## config.mk

```make
export PLATFORM = asap7
export DESIGN_NAME = corrector_sequencer
export DESIGN_NICKNAME = d
export VERILOG_FILES = /design/src/rtl/corrector_sequencer.sv
export SDC_FILE = /design/constraint.sdc
export NUM_CORES = 1
export LEC_CHECK = 0
export BUFFER_PORTS_ARGS = -buffer_cell BUFx4_ASAP7_75t_R
export CELL_PAD_IN_SITES_DETAIL_PLACEMENT = 1
export CELL_PAD_IN_SITES_GLOBAL_PLACEMENT = 1
export CORE_MARGIN = 1
export CORE_UTILIZATION = 38
export CORNER = TC
export CTS_CLUSTER_DIAMETER = 40
export DETAILED_ROUTE_END_ITERATION = 6
export PLACE_DENSITY_LB_ADDON = 0.1
export RECOVER_POWER = 25
export SLEW_MARGIN = 20
export SYNTH_ARGS = -nofsm -noshare
export SYNTH_HDL_FRONTEND = slang
export SYNTH_SLANG_ARGS = --single-unit
```

## constraint.sdc

```tcl
# times in ps, capacitances in fF
create_clock -name clk -period 230 [get_ports clk]
set_input_delay 46 -clock clk [delete_from_list [all_inputs] [get_ports clk]]
set_output_delay 46 -clock clk [all_outputs]
set_load 2 [all_outputs]
```

## src/rtl/corrector_sequencer.sv

```systemverilog
// corrector_sequencer
//   Controller for an M-bit non-linear corrector core. Takes raw samples,
//   hands each one to the core along with a fresh LFSR selector, and runs the
//   core's start/done handshake. PACK results are packed into one output word.
//
// Ports
//   clk, rst        rising-edge clock; synchronous active-low reset
//   enable          run request
//   raw_data/valid  raw sample in; raw_ready is the sequencer's accept
//   core_in/lfsr    sample and selector to the core, held from accept to done
//   core_start      one-cycle start pulse to the core
//   core_done/result single-cycle result from the core
//   out_data/valid  packed word out; out_ready is the consumer's accept
//   busy            high whenever the FSM is not IDLE
//   timeout_err     sticky core-timeout flag, cleared only by reset
//   state_dbg       current FSM state encoding, for checkers
//
// Handshakes: a transfer happens on a rising edge where valid && ready are
// both high. The valid side holds its data stable until that edge. raw_ready
// and out_valid are registered and depend only on the FSM state.
module corrector_sequencer #(
    parameter int                  M_WIDTH     = 3,
    parameter int                  INPUT_WIDTH = 10,
    parameter int                  PACK        = 4,
    parameter logic [M_WIDTH-1:0]  LFSR_TAPS   = 3'b110,
    parameter logic [M_WIDTH-1:0]  LFSR_SEED   = 3'b001,
    parameter int                  TIMEOUT     = 16
) (
    input  logic                      clk,
    input  logic                      rst,
    input  logic                      enable,
    input  logic [INPUT_WIDTH-1:0]    raw_data,
    input  logic                      raw_valid,
    output logic                      raw_ready,
    output logic [INPUT_WIDTH-1:0]    core_in,
    output logic [M_WIDTH-1:0]        core_lfsr,
    output logic                      core_start,
    input  logic                      core_done,
    input  logic [M_WIDTH-1:0]        core_result,
    output logic [M_WIDTH*PACK-1:0]   out_data,
    output logic                      out_valid,
    input  logic                      out_ready,
    output logic                      busy,
    output logic                      timeout_err,
    output logic [2:0]                state_dbg
);

    localparam int SLOT_W  = (PACK > 1) ? $clog2(PACK) : 1;
    localparam int TIMER_W = (TIMEOUT > 1) ? $clog2(TIMEOUT) : 1;
    // An all-zero seed would lock the LFSR at zero, so it is replaced by 1.
    localparam logic [M_WIDTH-1:0] LFSR_INIT = (LFSR_SEED == '0) ? M_WIDTH'(1) : LFSR_SEED;
    localparam logic [SLOT_W-1:0]  LAST_SLOT = SLOT_W'(PACK - 1);
    localparam logic [TIMER_W-1:0] LAST_TICK = TIMER_W'(TIMEOUT - 1);

    typedef enum logic [2:0] {
        IDLE      = 3'd0,
        WAIT_RAW  = 3'd1,
        ISSUE     = 3'd2,
        WAIT_CORE = 3'd3,
        PUSH      = 3'd4,
        ERR       = 3'd5
    } state_t;

    // Galois right-shift step: the bit shifted out selects the tap mask.
    function automatic logic [M_WIDTH-1:0] lfsr_step(input logic [M_WIDTH-1:0] s);
        lfsr_step = (s >> 1) ^ (s[0] ? LFSR_TAPS : '0);
    endfunction

    state_t                    state_q, state_d;
    logic [SLOT_W-1:0]         slot_q, slot_d;
    logic [TIMER_W-1:0]        timer_q, timer_d;
    logic [M_WIDTH-1:0]        lfsr_q, lfsr_d;
    logic [M_WIDTH*PACK-1:0]   pack_q, pack_d;
    logic [INPUT_WIDTH-1:0]    core_in_q, core_in_d;
    logic [M_WIDTH-1:0]        core_lfsr_q, core_lfsr_d;
    logic                      raw_ready_q, raw_ready_d;
    logic                      core_start_q, core_start_d;
    logic                      out_valid_q, out_valid_d;
    logic                      busy_q, busy_d;
    logic                      timeout_err_q, timeout_err_d;

    always_comb begin
        state_d     = state_q;
        slot_d      = slot_q;
        timer_d     = timer_q;
        lfsr_d      = lfsr_q;
        pack_d      = pack_q;
        core_in_d   = core_in_q;
        core_lfsr_d = core_lfsr_q;

        case (state_q)
            IDLE: begin
                if (enable) state_d = WAIT_RAW;
            end
            WAIT_RAW: begin
                // An offered sample wins over a drop of enable; the partial
                // word is kept either way.
                if (raw_valid && raw_ready_q) begin
                    core_in_d   = raw_data;
                    core_lfsr_d = lfsr_q;
                    state_d     = ISSUE;
                end else if (!enable) begin
                    state_d = IDLE;
                end
            end
            ISSUE: begin
                timer_d = '0;
                state_d = WAIT_CORE;
            end
            WAIT_CORE: begin
                timer_d = timer_q + 1'b1;
                // A done arriving on the last timer tick still counts.
                if (core_done) begin
                    pack_d[int'(slot_q) * M_WIDTH +: M_WIDTH] = core_result;
                    lfsr_d = lfsr_step(lfsr_q);
                    if (slot_q == LAST_SLOT) begin
                        state_d = PUSH;
                    end else begin
                        slot_d  = slot_q + 1'b1;
                        state_d = WAIT_RAW;
                    end
                end else if (timer_q == LAST_TICK) begin
                    state_d = ERR;
                end
            end
            PUSH: begin
                if (out_ready) begin
                    slot_d  = '0;
                    pack_d  = '0;
                    state_d = enable ? WAIT_RAW : IDLE;
                end
            end
            ERR: begin
                state_d = ERR;
            end
            default: begin
                state_d = IDLE;
            end
        endcase

        // Status outputs are registered from the next state so they line up
        // with the state they describe.
        raw_ready_d   = (state_d == WAIT_RAW);
        core_start_d  = (state_d == ISSUE);
        out_valid_d   = (state_d == PUSH);
        busy_d        = (state_d != IDLE);
        timeout_err_d = (state_d == ERR);
    end

    always_ff @(posedge clk) begin
        if (!rst) begin
            state_q       <= IDLE;
            slot_q        <= '0;
            timer_q       <= '0;
            lfsr_q        <= LFSR_INIT;
            pack_q        <= '0;
            core_in_q     <= '0;
            core_lfsr_q   <= '0;
            raw_ready_q   <= 1'b0;
            core_start_q  <= 1'b0;
            out_valid_q   <= 1'b0;
            busy_q        <= 1'b0;
            timeout_err_q <= 1'b0;
        end else begin
            state_q       <= state_d;
            slot_q        <= slot_d;
            timer_q       <= timer_d;
            lfsr_q        <= lfsr_d;
            pack_q        <= pack_d;
            core_in_q     <= core_in_d;
            core_lfsr_q   <= core_lfsr_d;
            raw_ready_q   <= raw_ready_d;
            core_start_q  <= core_start_d;
            out_valid_q   <= out_valid_d;
            busy_q        <= busy_d;
            timeout_err_q <= timeout_err_d;
        end
    end

    assign raw_ready   = raw_ready_q;
    assign core_in     = core_in_q;
    assign core_lfsr   = core_lfsr_q;
    assign core_start  = core_start_q;
    assign out_data    = pack_q;
    assign out_valid   = out_valid_q;
    assign busy        = busy_q;
    assign timeout_err = timeout_err_q;
    assign state_dbg   = state_q;

endmodule

```

## asap7_excerpts/config.mk

```make
# From asap7/config.mk (excerpt)
# A value set with ?= is a default, which the design's own settings replace.
export DONT_USE_CELLS          = *x1p*_ASAP7* *xp*_ASAP7*
export DONT_USE_CELLS          += SDF* ICG*
export MIN_ROUTING_LAYER       ?= M2
export MIN_CLK_ROUTING_LAYER   ?= M4
export MAX_ROUTING_LAYER       ?= M7
```

## asap7_excerpts/tech.lef

```lef
# From asap7/lef/asap7_tech_1x_201209.lef (excerpt)
LAYER M2
  TYPE ROUTING ;
  DIRECTION HORIZONTAL ;
  WIDTH 0.018 ;
  PITCH 0.045 0.036 ;
END M2
LAYER M3
  TYPE ROUTING ;
  DIRECTION VERTICAL ;
  PITCH 0.036 ;
  WIDTH 0.018 ;
END M3
LAYER M4
  TYPE ROUTING ;
  DIRECTION HORIZONTAL ;
  PITCH 0.048 ;
  WIDTH 0.024 ;
END M4
LAYER M5
  TYPE ROUTING ;
  DIRECTION VERTICAL ;
  PITCH 0.048 ;
  WIDTH 0.024 ;
END M5
LAYER M6
  TYPE ROUTING ;
  DIRECTION HORIZONTAL ;
  PITCH 0.064 ;
  WIDTH 0.032 ;
END M6
LAYER M7
  TYPE ROUTING ;
  DIRECTION VERTICAL ;
  PITCH 0.064 ;
  WIDTH 0.032 ;
  TYPE ROUTING ;
  DIRECTION VERTICAL ;
END M7
# From asap7/lef/asap7sc7p5t_28_R_1x_220121a.lef (excerpt)
SITE asap7sc7p5t
  CLASS CORE ;
  SIZE 0.054 BY 0.270 ;
END asap7sc7p5t
```

## asap7_excerpts/setRC.tcl

```tcl
# From asap7/setRC.tcl (excerpt)
# Resistance in kohm and capacitance in fF, per um of wire. Final timing uses extracted values instead.
set_layer_rc -layer M2 -resistance 4.62311E-02 -capacitance 1.84542E-01
set_layer_rc -layer M3 -resistance 3.63251E-02 -capacitance 1.53955E-01
set_layer_rc -layer M4 -resistance 2.03083E-02 -capacitance 1.89434E-01
set_layer_rc -layer M5 -resistance 1.93005E-02 -capacitance 1.71593E-01
set_layer_rc -layer M6 -resistance 1.18619E-02 -capacitance 1.76146E-01
set_layer_rc -layer M7 -resistance 1.25311E-02 -capacitance 1.47030E-01
set_wire_rc -signal -resistance 3.23151E-02 -capacitance 1.73323E-01
set_wire_rc -clock -resistance 5.13971E-02 -capacitance 1.44549E-01
```

## asap7_excerpts/cells.lib

```liberty
/* Excerpt of the cell library that the flow read, with its values unchanged. Cells: for some kinds
   of gate, the type with the most instances after synthesis (run 1). Some cells of the worst setup
   path after synthesis (run 1) are included. Some of that path's arcs have their delay table, in
   full. Further tables are examples, with their first few index points only. Units and nominal
   conditions, the same in each file, are given once. Everything else is left out. */
/* asap7/lib/NLDM/asap7sc7p5t_INVBUF_RVT_TT_nldm_220122.lib.gz */
library (asap7sc7p5t_INVBUF_RVT_TT_nldm_211120) {
  delay_model : table_lookup;
  capacitive_load_unit (1,ff);
  leakage_power_unit : "1pW";
  time_unit : "1ps";
  voltage_unit : "1V";
  nom_temperature : 25;
  nom_voltage : 0.7;
  operating_conditions (PVT_0P7V_25C) {
    process : 1;
    temperature : 25;
    voltage : 0.7;
  }
  lu_table_template (delay_template_7x7_x1) {
    variable_1 : input_net_transition;
    variable_2 : total_output_net_capacitance;
  }
  cell (BUFx3_ASAP7_75t_R) {
    area : 0.08748;
    pin (Y) {
      direction : output;
      function : "A";
      max_capacitance : 92.16;
      timing () {
        related_pin : "A";
        timing_sense : positive_unate;
        timing_type : combinational;
        cell_rise (delay_template_7x7_x1) {
          index_1 ("5, 10, 20, 40, 80, 160, 320");
          index_2 ("1.44, 2.88, 5.76, 11.52, 23.04, 46.08, 92.16");
          values ( \
            "15.3359, 17.743, 21.9643, 29.8402, 45.2127, 75.7325, 136.685", \
            "17.108, 19.5031, 23.7218, 31.6066, 46.9681, 77.5072, 138.462", \
            "20.3993, 22.7706, 26.961, 34.7612, 50.1283, 80.6707, 141.619", \
            "25.6271, 28.069, 32.3295, 40.228, 55.5787, 85.9752, 146.954", \
            "32.6833, 35.2581, 39.5581, 47.4627, 62.842, 93.3083, 154.336", \
            "41.9449, 44.8229, 49.3642, 57.2867, 72.6131, 103.187, 164.469", \
            "53.6869, 56.99, 62.0785, 70.2437, 85.4655, 115.86, 176.886" \
          );
        }
      }
    }
    pin (A) {
      direction : input;
      capacitance : 0.62959;
    }
  }
  cell (INVx1_ASAP7_75t_R) {
    area : 0.04374;
    leakage_power () {
      value : 51.1588;
    }
    pin (Y) {
      direction : output;
      function : "!A";
      max_capacitance : 46.08;
    }
    pin (A) {
      direction : input;
      capacitance : 0.619928;
    }
  }
}
/* asap7/lib/NLDM/asap7sc7p5t_SEQ_RVT_TT_nldm_220123.lib */
library (asap7sc7p5t_SEQ_RVT_TT_nldm_220123) {
  lu_table_template (delay_template_7x7) {
    variable_1 : input_net_transition;
    variable_2 : total_output_net_capacitance;
  }
  power_lut_template (passive_power_template_7x1) {
    variable_1 : input_transition_time;
  }
  cell (DFFHQNx1_ASAP7_75t_R) {
    area : 0.2916;
    leakage_power () {
      value : 229.737;
    }
    pin (QN) {
      direction : output;
      function : "IQN";
      max_capacitance : 46.08;
      timing () {
        related_pin : "CLK";
        timing_sense : non_unate;
        timing_type : rising_edge;
        cell_rise (delay_template_7x7) {
          index_1 ("5, 10, 20, 40, 80, 160, 320");
          index_2 ("0.72, 1.44, 2.88, 5.76, 11.52, 23.04, 46.08");
          values ( \
            "46.8856, 51.7585, 59.6949, 73.0025, 96.6372, 142.289, 233.065", \
            "48.6113, 53.4897, 61.4278, 74.7336, 98.3684, 144.016, 234.801", \
            "51.8696, 56.7494, 64.6866, 77.9935, 101.628, 147.28, 238.056", \
            "57.2704, 62.1524, 70.0953, 83.3979, 107.046, 152.682, 243.462", \
            "64.7174, 69.5804, 77.5282, 90.8352, 114.478, 160.117, 250.894", \
            "74.8327, 79.7006, 87.6505, 100.964, 124.6, 170.263, 261.046", \
            "88.0252, 92.9301, 100.866, 114.184, 137.832, 183.475, 274.383" \
          );
        }
      }
    }
    pin (CLK) {
      direction : input;
      capacitance : 0.474736;
      internal_power () {
        when : "(!D * !QN)";
        fall_power (passive_power_template_7x1) {
          index_1 ("5, 10, 20");
          values ( \
            "0.573837, 0.570405, 0.564506" \
          );
        }
      }
    }
    pin (D) {
      direction : input;
      capacitance : 0.558822;
    }
    ff (IQN,IQNN) {
      clocked_on : "CLK";
      next_state : "!D";
    }
  }
}
/* asap7/lib/NLDM/asap7sc7p5t_SIMPLE_RVT_TT_nldm_211120.lib.gz */
library (asap7sc7p5t_SIMPLE_RVT_TT_nldm_211120) {
  cell (AND2x2_ASAP7_75t_R) {
    area : 0.08748;
    leakage_power () {
      value : 149.786;
    }
    pin (Y) {
      direction : output;
      function : "(A * B)";
      max_capacitance : 92.16;
    }
    pin (A) {
      direction : input;
      capacitance : 0.483326;
    }
    pin (B) {
      direction : input;
      capacitance : 0.526322;
    }
  }
}
```

---- Word level (Yosys, flattened, before mapping) ----
Cells that the tools add are included.
word-level totals
  input bits .............................. 19
  logic and storage cells ................. 61
  bits in registers ....................... 42
  output and inout bits ................... 33
cells by class
  reduce and logical (&&, ||, !) cells .... 9
  $mul .................................... 1
  bitwise gates (word level) .............. 1
  shifts and indexed selects .............. 2
  multiplexer cells ....................... 19
  eq/ne operators ......................... 14
  add/sub/neg operators ................... 3
operators with widths
  operator                                                number
  negator 4 -> 33 bit                                     1
  variable shift 3 x 33 -> 12 bit (first input constant)  1
  indexed part select 3 x 33 -> 12 bit                    1
  two-way mux 12 bit                                      2
  two-way mux 3 bit                                       8
  case mux 12 bit (2 select lines)                        1
  case mux 3 bit (6 select lines)                         1
  bitwise mux 12 bit                                      1
  equality test 3 bit (second input constant)             4
  equality test 3 x 2 -> 1 bit (second input constant)    3
  case mux 4 bit (2 select lines)                         1
  equality test 3 x 1 -> 1 bit (second input constant)    2
  two-way mux 2 bit                                       3
  != test 2 bit (second input constant)                   3
  adder 4 x 1 -> 4 bit (second input constant)            1
  equality test 4 bit (second input constant)             1
  multiplier 2 x 2 -> 4 bit (second input constant)       1
  case mux 2 bit (2 select lines)                         1
  AND reduction 2 bit                                     2
  AND reduction 4 bit                                     1
  nonzero test 2 bit                                      2
  logical NOT 3 bit                                       1
  AND reduction 3 bit                                     1
  nonzero test 3 bit                                      1
  other kinds (5)                                         5

---- Longest topological paths before layout ----
Gate-level depths: netlist (run 1).
  depth in word-level cells ............... 6
  mapped depth ............................ 7
  depth with buffers taken out ............ 6

---- Worst setup path before layout (run 1) ----
Ideal clock, no wire load.
  kind .................................... reg-to-reg
  from .................................... reg state_q[2] (netlist: state_dbg[2])
  to ...................................... reg core_in_q[3] (netlist: core_in[3])
  cell stages (with the launch flop) ...... 7
  required time ........................... 209.9 ps
  library setup time ...................... 20.1 ps
  arrival time ............................ 221.1 ps
  clock period less this slack ............ 241.2 ps
  buffers on the path ..................... 2
  path slack .............................. -11.2 ps
  path through ............................ DFFHQNx1 -> BUFx12f -> INVx8 -> OR5x2 -> INVx1 -> BUFx3 -> OA211x2
between the ends
  cells in the longest elaborated chain, start to end .. 2
ends and longest elaborated chain
  what                           RTL line  text
  start, declared                69        state_t state_q, state_d;
  start signal, assigned         165       state_q <= state_d;
  equality test 3 x 1 -> 1 bit   91        case (state_q)
  AND reduction 2 bit (no line)  n/a
  end signal, assigned           170       core_in_q <= core_in_d;
  end, declared                  74        logic [INPUT_WIDTH-1:0] core_in_q, core_in_d;
No other way between the ends.
A chain may end at the register's enable or synchronous reset.

---- Worst setup path in the final report (run 1) ----
  from .................................... reg state_q[1] (netlist: state_dbg[1])
  to ...................................... reg core_in_q[1] (netlist: core_in[1])
Same word-level chain as after synthesis.

---- Use of the excerpt's cells after synthesis (run 1) ----
instances and area
  library cell                   number  area (µm²)
  DFFHQNx1                       42      12.247
  INVx1                          38      1.662
  AND2x2                         20      1.750
  BUFx3                          4       0.350
  types not in the excerpt (25)  113     11.912
  total                          217     27.921

---- Slew, load and delay along the worst setup path after synthesis (run 1) ----
Ideal clock, no wire load.
launch
  kind .................................... reg-to-reg
  clock arrival at the launching flip-flop .. 0.0 ps
arcs
  library cell  pins       edge in and out  input slew (ps)  output load (fF)  cell delay (ps)
  DFFHQNx1      CLK -> QN  rise -> rise     0.0              2.34              55.0
  BUFx12f       A -> Y     rise -> rise     32.6             9.00              24.7
  INVx8         A -> Y     rise -> fall     12.6             7.28              9.0
  OR5x2         A -> Y     fall -> fall     9.7              3.90              56.1
  INVx1         A -> Y     fall -> rise     29.4             2.18              21.2
  BUFx3         A -> Y     rise -> rise     26.0             5.18              27.7
  OA211x2       A2 -> Y    rise -> rise     19.6             0.56              27.3
end of the path
  arrival time ............................ 221.1 ps
  required time ........................... 209.9 ps
  path slack .............................. -11.2 ps

==> results of run 1 <==
[where the power goes]
part / internal [mW] / switching, mW / leakage (nW)
clock: 0.0325 / 0.0700 / 0.554
sequential: 0.218 / 0.00175 / 9.22
combinational: 0.0242 / 0.0173 / 36.0
[layer usage]
metal  share of wire [%]  wire length [um]  vias up  global-route usage, %
M4                   8.0                49       30                   2.96
M7                     0                 0        -                      0
M3                    45               278      107                   12.7
M1                     -                 -      895                      -
M6                     0                 0        0                      0
M2                    43               265     1194                   15.4
M5                   3.6                22        0                   2.58
[what timing repair did]
action,4_1_cts,5_1_grt
pin swaps,6,5
setup buffers,9,1
resized for setup,15,2
endpoints found under the setup margin,28,36
[cells in the mapped netlist (2+ instances only)]
cell      number  area [um^2]
AND3x1         9        0.787
BUFx3          4        0.350
OA21x2         5        0.510
AND4x1         4        0.408
AO221x1        2        0.292
BUFx2          7        0.510
OA211x2       17         1.98
INVx2          2        0.117
AO33x2         4        0.583
AND2x2        20         1.75
AO32x1         9         1.05
DFFHQNx1      42         12.2
INVx1         38         1.66
OAI21x1        4        0.467
OAI22x1        3        0.437
OR3x1          6        0.525
NOR2x1         8        0.700
OR2x2         13         1.14
NAND2x1        6        0.525
AO21x1         5        0.437
[registers in the layout (all words and copies together), names as in the netlist, 2 cells and up]
name / cells
slot_q: 2
out_data: 12
core_lfsr: 3
core_in: 10
state_dbg: 3
timer_q: 4
lfsr_q: 3
[critical path: cells and delay by family (launching register included)]
kind,cells,cell delay [ps]
flip-flops,1,72
buffers and inverters,2,45
AO/OA/AOI/OAI,1,34
AND/OR/NAND/NOR,2,86
[stage by stage]
stage	cells	worst slack [ps]	setup TNS [ps]	hold slack [ps]	area, um^2
after global placement	344	-4.80	-61.3	63.5	36.4
after detailed placement	344	-7.28	-108	64.1	36.4
final	362	-10.8	-184	17.5	38.4
after global routing	362	-17.1	-352	13.7	38.4
after floorplan	217	-4.23	-38.4	56.4	27.9
after CTS	361	-9.39	-162	15.9	38.2
[how the worst max path moves through the flow]
stage	end	slack [ps]	cells past startpoint
global route	core_in[1]	-17	5
CTS	core_in[1]	-9	5
floorplan	core_in[4]	-4	6
finish	core_in[1]	-11	5
global placement	core_lfsr[0]	-5	6
detailed placement	core_in[6]	-7	6
[layout make-up]
cell class | instances | area, um^2
repair buffers | 88 | 9.24
clock buffers | 7 | 0.510
flip-flops and latches | 42 | 12.2
clock inverters | 1 | 0.0729
multi-input cells | 120 | 12.5
inverters | 42 | 2.01
fillers | 515 | 33.0
well taps | 62 | 1.81
[cell families (layout without fill, tap and decap cells)]
kind of cell              after synthesis  in the layout
AOI/OAI and AO/OA                      51             51
xor gates and xnor gates                1              1
buffers and inverters                  55            138
DFF                                    42             42
and+or+nand+nor                        68             68
==> qor.yml, run 1 <==
die:
  coreArea_um2: 71.4
  start_util_pct: 39.1
  dieArea_um2: 112
  fp.dieW_um: 10.6
  io_pins: 52
  row_count: 31
  die_h_um: 10.6
timing:
  fmax_mhz: 4150
  hold_viol: 0
  finalCriticalPeriod_ps: 241
  finalSetupViolCount: 27
  slew_headroom_pct: 80.3
  fin_skew_ps: 4.64
  worst_pin_slew_ps: 63.2
  slew_violations: 0
  setup_ws_ps: -10.8
  rsz0062_at_grt: "yes"
  period_share_pct: 105
clock_network:
  clkSinkCount: 42
  cts_inserted_buffers: 5
  cts_max_level: 2
  cts-hold-fix-buffers: 0
  root_buffer: "BUFx2"
  clk_latency_ps: 54
  cts_tree: "done"
  clk_pin_slew_ps: 39
  clk_path_buf_depth: 2
synth:
  synthAdderAreaFrac_pct: 0
  async_flop_share_pct: 0
  synth_compound_area_share_pct: 22.1
  mappedNetlistNets: 236
  yosys_warnings: 1
  synth_cells: 217
  synth_seq_cells: 42
  synthXorXnorAreaFrac_pct: 0.574
  ys.flop_type: "DFFHQNx1"
  syn_area_um2: 27.9
  postSynthAreaPerCell_um2: 0.129
  synthSimpleGateAreaFrac_pct: 21.7
  synth_comb_area_leader: "compound AO/OA/AOI/OAI gates"
  ys_types: 29
  seq_area_frac_synth_pct: 43.9
worst_setup_path:
  cp_cell_sequence: "INVx3 -> OR5x2 -> BUFx3 -> OR2x2 -> OA211x2"
  rr_startpoint: "state_dbg[1]"
  crit_type: "reg2reg"
  rr_worst_depth: 5
  cp-end-kind: "register"
  cpMaxStageDelayCell: "DFFHQNx1"
  critical-path-max-stage-delay_ps: 72
  crit_arrival_ps: 293
  r2r_setup_slack_ps: -11
  timing.rr.end: "core_in[1]"
  startpoint: "state_dbg[1]"
  cp_max_fo: 5
  required_ps: 282
  start_kind: "register"
status:
  outcome: "complete, but fails checks"
  violations: "setup timing"
flow_run:
  drv_cap: 0
drt:
  drt-total-wl_um: 615
  detailroute.via_count: 2226
  avgRoutedWirePerCell_um: 1.70
  drt_first_pass_iters: 3
  vias_per_cell: 6.15
  ant_nets: 0
  drc: 0
  drt-initial-drc-count: 52
global_route:
  grt_max_degree: 33
  grt_pass1_vias: 2111
  grt_pass1_wl_um: 975
  grt_use_total_pct: 6.87
  globalRoute.totalOverflow: 0
finish:
  drive_gt1_share_pct: 54.7
  area_delta_synth_final_pct: 37.4
  final_common_cell: "BUFx4"
  final_core_util_pct: 53.7
  n_antenna_cell: 0
  layout.nets: 318
  final_cell_mix: "BUFx4, DFFHQNx1, INVx1, BUFx3, AND2x2"
placed_design:
  place.gp.congestion: 0.546
  portBuffers: 51
  hpwl_um: 451
pwr:
  leakagePower_nw: 45.7
  peakVddDrop_mv: 2.43
  p_per_area_nw_per_um2: 9480
  total_power_mw: 0.364
hold_path:
  worstHoldPathCells: 2
  hp-class: "in2reg"
  whs_endpoint: "out_data[2]"
  min-delay-start: "core_result[2]"
No activity file was read; power rests on OpenSTA's default activity.
==> run 2: changes to the inputs <==
--- a/config.mk
+++ b/config.mk
@@ -5,6 +5,7 @@
 export SDC_FILE = /design/constraint.sdc
 export NUM_CORES = 1
 export LEC_CHECK = 0
+export ABC_AREA = 1
 export BUFFER_PORTS_ARGS = -buffer_cell BUFx4_ASAP7_75t_R
 export CELL_PAD_IN_SITES_DETAIL_PLACEMENT = 1
 export CELL_PAD_IN_SITES_GLOBAL_PLACEMENT = 1
@@ -15,6 +16,8 @@
 export DETAILED_ROUTE_END_ITERATION = 6
 export PLACE_DENSITY_LB_ADDON = 0.1
 export RECOVER_POWER = 25
+export SETUP_SLACK_MARGIN = 5.0
+export SKIP_LAST_GASP = 1
 export SLEW_MARGIN = 20
 export SYNTH_ARGS = -nofsm -noshare
 export SYNTH_HDL_FRONTEND = slang
==> qor.yml, run 2 <==
finish:
  n_antenna_cell: 0  # unchanged
  final_common_cell: "INVx1"
  largest_reg_flops: 12  # unchanged
  final_cell_mix: "INVx1, BUFx4, DFFHQNx1, AOI21x1, NAND2x1"
  drive_gt1_share_pct: 39.9  # -15 points
  layout.nets: 361  # +14%
  area_delta_synth_final_pct: 35.8
  final_cell_count_no_fill: 409  # +13%
  final_core_util_pct: 53.3  # -0.45 points
drt:
  detailroute.via_count: 2297  # +3.2%
  vias_per_cell: 5.62  # -8.7%
  drt-initial-drc-count: 7  # -87%
  drc: 0  # unchanged
  avgRoutedWirePerCell_um: 1.56  # -8.3%
  drt_first_pass_iters: 2  # -1
  ant_nets: 0  # unchanged
  drt-total-wl_um: 637  # +3.6%
hold_path:
  hp-class: "in2reg"
worst_setup_path:
  path_buf_inv: 2  # unchanged
  cp-end-kind: "register"
  cp_max_fo: 8  # +3
  path_delay_family: "simple AND/OR/NAND/NOR gates"
  start_kind: "register"
  critical-path-max-stage-delay_ps: 75  # +3 ps
  required_ps: 271  # -11 ps
  cpMaxStageDelayCell: "DFFHQNx2"
  crit_top_cell: "NAND2x2"
  cp_cell_sequence: "INVx3 -> NAND2x2 -> NOR2x2 -> NAND2x2 -> BUFx6f -> OR3x1 -> AOI21x1"
  crit_type: "reg2reg"
  crit_arrival_ps: 275  # -18 ps
global_route:
  grt_pass1_wl_mm: 1.02  # +4.5%
  grt_max_degree: 28  # -15%
  globalRoute.totalOverflow: 0  # unchanged
  grt_pass1_vias: 2288  # +8.4%
  grt_use_total_pct: 6.36  # -0.51 points
clock_network:
  clk_latency_ps: 56  # +2 ps
  cts_inserted_buffers: 5  # unchanged
  clk_path_buf_depth: 2  # unchanged
  clkSinkCount: 42  # unchanged
  clk_pin_slew_ps: 40  # about the same
  cts_max_level: 2  # unchanged
  root_buffer: "BUFx2"
  cts_tree: "done"
pwr:
  leakagePower_nw: 47.6  # +4.0%
  total_power_mw: 0.438  # +20%
  p_per_area_nw_per_um2: 10200  # +7.3%
  peakVddDrop_mv: 4.41  # +81%
placed_design:
  portBuffers: 51  # unchanged
  placed_cells: 390  # +13%
  place.gp.congestion: 0.495  # -9.3%
  hpwl_um: 463  # +2.6%
  post-place-ws_ps: -9.65  # -2.37 ps
flow_run:
  drv_cap: 0  # unchanged
die:
  io_pins: 52  # unchanged
  coreArea_um2: 80.8  # +13%
  start_util_pct: 39.2  # +0.15 points
  row_count: 33  # +6.5%
  fp.dieW_um: 11.1  # +5.4%
  dieArea_um2: 124  # +11%
  die_h_um: 11.1  # +5.4%
status:
  outcome: "complete, but fails checks"
  violations: "setup timing"
synth:
  synthAdderAreaFrac_pct: 0  # unchanged
  async_flop_share_pct: 0  # unchanged
  synth.top_cell.area_share_pct: 38.6  # -5.3 points
  synthSimpleGateAreaFrac_pct: 24.4  # +2.6 points
  ys.flop_type: "DFFHQNx1"
  synthTopCellsByCount: "INVx1, DFFHQNx1, AOI21x1, NAND2x1, NOR2x1"
  syn_area_um2: 31.7  # +14%
  synth_compound_area_share_pct: 25.3  # +3.2 points
  ys_top_cells_by_area: "DFFHQNx1, AOI21x1, NAND2x1"
  ys_types: 29  # unchanged
  synth_comb_area_leader: "compound AO/OA/AOI/OAI gates"
  synth_seq_cells: 42  # unchanged
  postSynthAreaPerCell_um2: 0.122  # -5.2%
  seq_area_frac_synth_pct: 38.6  # -5.3 points
  synth_cells: 260  # +20%
  synth.most_common_cell: "INVx1"
  synthXorXnorAreaFrac_pct: 0.506  # -0.069 points
  mappedNetlistNets: 279  # +18%
  yosys_warnings: 1  # unchanged
  synth_area_leader_cell: "DFFHQNx1"
timing:
  slew_headroom_pct: 79.3  # -0.99 points
  period_share_pct: 102  # -2.8 points
  slew_violations: 0  # unchanged
  finalSetupViolCount: 13  # -52%
  hold_viol: 0  # unchanged
  setup_ws_ps: -4.21  # +6.55 ps
  fmax_mhz: 4270  # +2.8%
  tns_ps: -32.7  # +151 ps
  fin_skew_ps: 5.51  # +0.869 ps
  rsz0062_at_grt: "yes"
  finalCriticalPeriod_ps: 234  # -6.55 ps
  worst_pin_slew_ps: 66.3  # +3.15 ps
[run 2: where the power goes]
part	switching, mW	total, mW	internal, mW
Sequential	0.00171	0.220	0.219
Combinational	0.0272	0.0531	0.0259
Clock	0.0736	0.165	0.0911
[run 2: cell families (layout without fill, tap and decap cells)]
logic type      after synthesis  after routing
compound gates               71             71
buf+inv                      66            147
xor+xnor                      1              1
simple gates                 80             82
flops                        42             42
[run 2: metal layers]
layer  track usage (%)  wire length, um  vias to the layer above
M7                   0                0                        -
M5                2.14               21                        0
M3                12.2              297                       78
M4                2.68               41                       22
M1                   -                -                      975
M2                14.0              276                     1222
M6                   0                0                        0
[run 2: per-stage QoR]
| stage | hold slack (ps) | area, um^2 |
|---|---|---|
| 2_1_floorplan | 60.2 | 32.1 |
| 3_3_place_gp | 62.4 | 40.4 |
| 3_5_place_dp | 63.4 | 40.4 |
| 4_1_cts | 19.3 | 42.3 |
| 5_1_grt | 19.4 | 43.1 |
| 6_report | 22.5 | 43.1 |
[run 2: final timing paths]
check / start / to / slack [ps] / cells past startpoint
setup / recovery: state_dbg[1] / out_data[6] / -4 / 7
hold / removal: rst / slot_q[1] / 23 / 2
hold reg to reg: lfsr_q[1] / core_lfsr[1] / 60 / 2
setup reg to reg: state_dbg[1] / out_data[6] / -4 / 7
[run 2: timing repair]
action / CTS / global route
pin swaps: 4 / 12
gates cloned: 0 / 2
gates resized for setup: 6 / 5
endpoints found under the setup margin: 37 / 37
hold buffers: 0 / 0
setup buffers: 6 / 3
[run 2: area by class of cell]
| cell class | count | area (um^2) |
|---|---|---|
| clock buffers | 8 | 1.12 |
| fillers | 593 | 37.8 |
| inverters | 58 | 2.78 |
| multi-input cells | 154 | 16.6 |
| flip-flops and latches | 42 | 12.3 |
| well taps | 66 | 1.92 |
| repair buffers | 81 | 8.35 |
==> run 3: changes to the inputs <==
==> constraint.sdc (replaced) <==
# times in ps, capacitances in fF
create_clock -name clk -period 230 [get_ports clk]
set_input_delay 46 -clock clk [delete_from_list [all_inputs] [get_ports clk]]
set_output_delay 46 -clock clk [all_outputs]
set_load 10 [all_outputs]
==> qor.yml, run 3 (same netlist as run 2, synthesis figures left out) <==
status:
  outcome: "complete, but fails checks"
  violations: "setup timing"
timing:
  worst_pin_slew_ps: 63.5  # -2.81 ps
  fmax_mhz: 4070  # -4.8%
  fin_skew_ps: 5.52  # +0.0112 ps
  finalCriticalPeriod_ps: 246  # +11.7 ps
  setup_ws_ps: -15.9  # -11.7 ps
  slew_headroom_pct: 80.1  # +0.88 points
  slew_violations: 0  # unchanged
  period_share_pct: 107  # +5.1 points
  tns_ps: -237  # -205 ps
  rsz0062_at_grt: "yes"
  hold_viol: 0  # unchanged
  finalSetupViolCount: 23  # +10
finish:
  seqCellArea_um2: 12.2  # -0.12%
  drive_gt1_share_pct: 39.0  # -0.94 points
  largest_reg_flops: 12  # unchanged
  layout.nets: 359  # -0.55%
  final_common_cell: "INVx1"
  n_antenna_cell: 0  # unchanged
  area_delta_synth_final_pct: 35.9
  final_cell_mix: "INVx1, BUFx4, DFFHQNx1, AOI21x1, NAND2x1"
  final_core_util_pct: 53.3  # +0.054 points
  multi_input_area_um2: 16.5  # -0.70%
  num-fill-cells: 596  # +0.51%
  final_area_um2: 43.1  # +0.10%
drt:
  drt_first_pass_iters: 2  # unchanged
  avgRoutedWirePerCell_um: 1.54  # -1.1%
  dr_wl_m4_um: 40  # -2.4%
  vias_per_cell: 5.67  # +0.97%
  drt-initial-drc-count: 42  # +35
  route.m3.wl_um: 297  # unchanged
  ant_nets: 0  # unchanged
  wl_m2_um: 271  # -1.8%
  detailroute.via_count: 2308  # +0.48%
  drc: 0  # unchanged
  drt-total-wl_um: 627  # -1.6%
worst_setup_path:
  rr_worst_depth: 8  # +1
  critical-path-max-stage-delay_ps: 64  # -11 ps
  crit_type: "reg2reg"
  cp_max_fo: 5  # -3
  cp-end-kind: "register"
  start_kind: "register"
  r2r_setup_slack_ps: -16  # -12 ps
  crit_arrival_ps: 287  # +12 ps
  rr_startpoint: "state_dbg[2]"
  required_ps: 271  # about the same
  timing.rr.end: "out_data[1]"
  cp_cell_sequence: "BUFx6f -> BUFx6f -> NAND2x2 -> NOR2x2 -> NAND2x2 -> AO21x2 -> NAND2x1 -> AOI21x1"
  cpMaxStageDelayCell: "DFFHQNx1"
placed_design:
  portBuffers: 51  # unchanged
  hpwl_um: 464  # +0.28%
  place.gp.congestion: 0.510  # +3.1%
  post-place-ws_ps: -5.19  # +4.46 ps
  placed_area_um2: 40.0  # -0.90%
die:
  row_count: 33  # unchanged
  die_h_um: 11.1  # unchanged
  dieArea_um2: 124  # unchanged
  fp.dieW_um: 11.1  # unchanged
  io_pins: 52  # unchanged
  start_util_pct: 39.2  # unchanged
  coreArea_um2: 80.8  # unchanged
global_route:
  globalRoute.totalOverflow: 0  # unchanged
  grt_pass1_wl_mm: 1.03  # +0.69%
  grt_max_degree: 16  # -43%
  grt_pass1_vias: 2294  # +0.26%
  grt_use_total_pct: 6.40  # +0.046 points
clock_network:
  cts_inserted_buffers: 5  # unchanged
  cts_tree: "done"
  cts_max_level: 2  # unchanged
  clk_latency_ps: 55  # about the same
  root_buffer: "BUFx2"
  clkSinkCount: 42  # unchanged
  clk_path_buf_depth: 2  # unchanged
  clk_pin_slew_ps: 42  # +3 ps
pwr:
  power.share.clock_pct: 37.0  # -0.6 points
  leakagePower_nw: 48.3  # +1.6%
  p_seq_share_pct: 49.0  # -1.3 points
  p_sw_share_pct: 25.3  # +1.9 points
  peakVddDrop_mv: 4.23  # -4.1%
  p_per_area_nw_per_um2: 10400  # +2.3%
  netSwitchingPower_mw: 0.113  # +11%
  p_int_mw: 0.335  # -0.15%
  combPwrFrac_pct: 13.9  # +1.8 points
  total_power_mw: 0.449  # +2.4%
hold_path:
  hp-class: "in2reg"
  min-delay-start: "rst"
  whs_endpoint: "slot_q[1]"
  worstHoldPathCells: 2  # unchanged
flow_run:
  drv_cap: 0  # unchanged
==> run 3: layout make-up <==
cell class	instances	area share, %
Multi-Input combinational cell	154	38.3
Sequential cell	42	28.4
Timing Repair Buffer	79	19.7
Inverter	58	6.56
Tap cell	66	4.46
Clock buffer	8	2.60
==> run 3: metrics by stage <==
stage | std cells | hold slack (ps)
2_1_floorplan | 260 | 60.2
5_1_grt | 407 | 18.7
6_report | 407 | 20.0
3_3_place_gp | 386 | 62.8
3_5_place_dp | 386 | 62.5
4_1_cts | 401 | 18.7
==> run 3: worst max-delay path by stage <==
stage / startpoint / endpoint / slack, ps / depth (start not counted)
after CTS: state_dbg[2] / out_data[1] / -17 / 8
after global placement: state_dbg[2] / out_data[10] / -2 / 9
after global routing: state_dbg[2] / out_data[1] / -24 / 8
after floorplan: state_dbg[1] / raw_ready / -24 / 8
after detailed placement: state_dbg[2] / out_data[10] / -5 / 9
final: state_dbg[2] / out_data[1] / -16 / 8
==> run 3: power by group through the flow <==
stage               Clock [mW]  Sequential [mW]  Combinational [mW]
global placement             0            0.230              0.0589
CTS                      0.169            0.220              0.0626
finish                   0.166            0.220              0.0626
floorplan                    0            0.230              0.0407
detailed placement           0            0.230              0.0593
global route             0.174            0.220              0.0652
==> run 3: critical path, delay by kind of cell, from the launching register on <==
kind | cells | cell delay (ps)
AOI/OAI and AO/OA | 2 | 46
buffers and inverters | 2 | 45
DFF | 1 | 64
and+or+nand+nor | 4 | 74
==> run 3: what timing repair did <==
action	4_1_cts	5_1_grt
cloned	2	0
resized for setup	5	10
pin swaps	5	10
setup endpoints to repair	34	40
hold buffers	0	0
setup buffers	5	7
==> run 3: routing by layer <==
layer,track usage (%),vias to the layer above,share of wire [%]
M1,-,971,-
M5,1.93,0,2.7
M7,0,-,0
M3,12.8,79,47
M4,2.38,26,6.4
M2,14.0,1232,43
M6,0,0,0
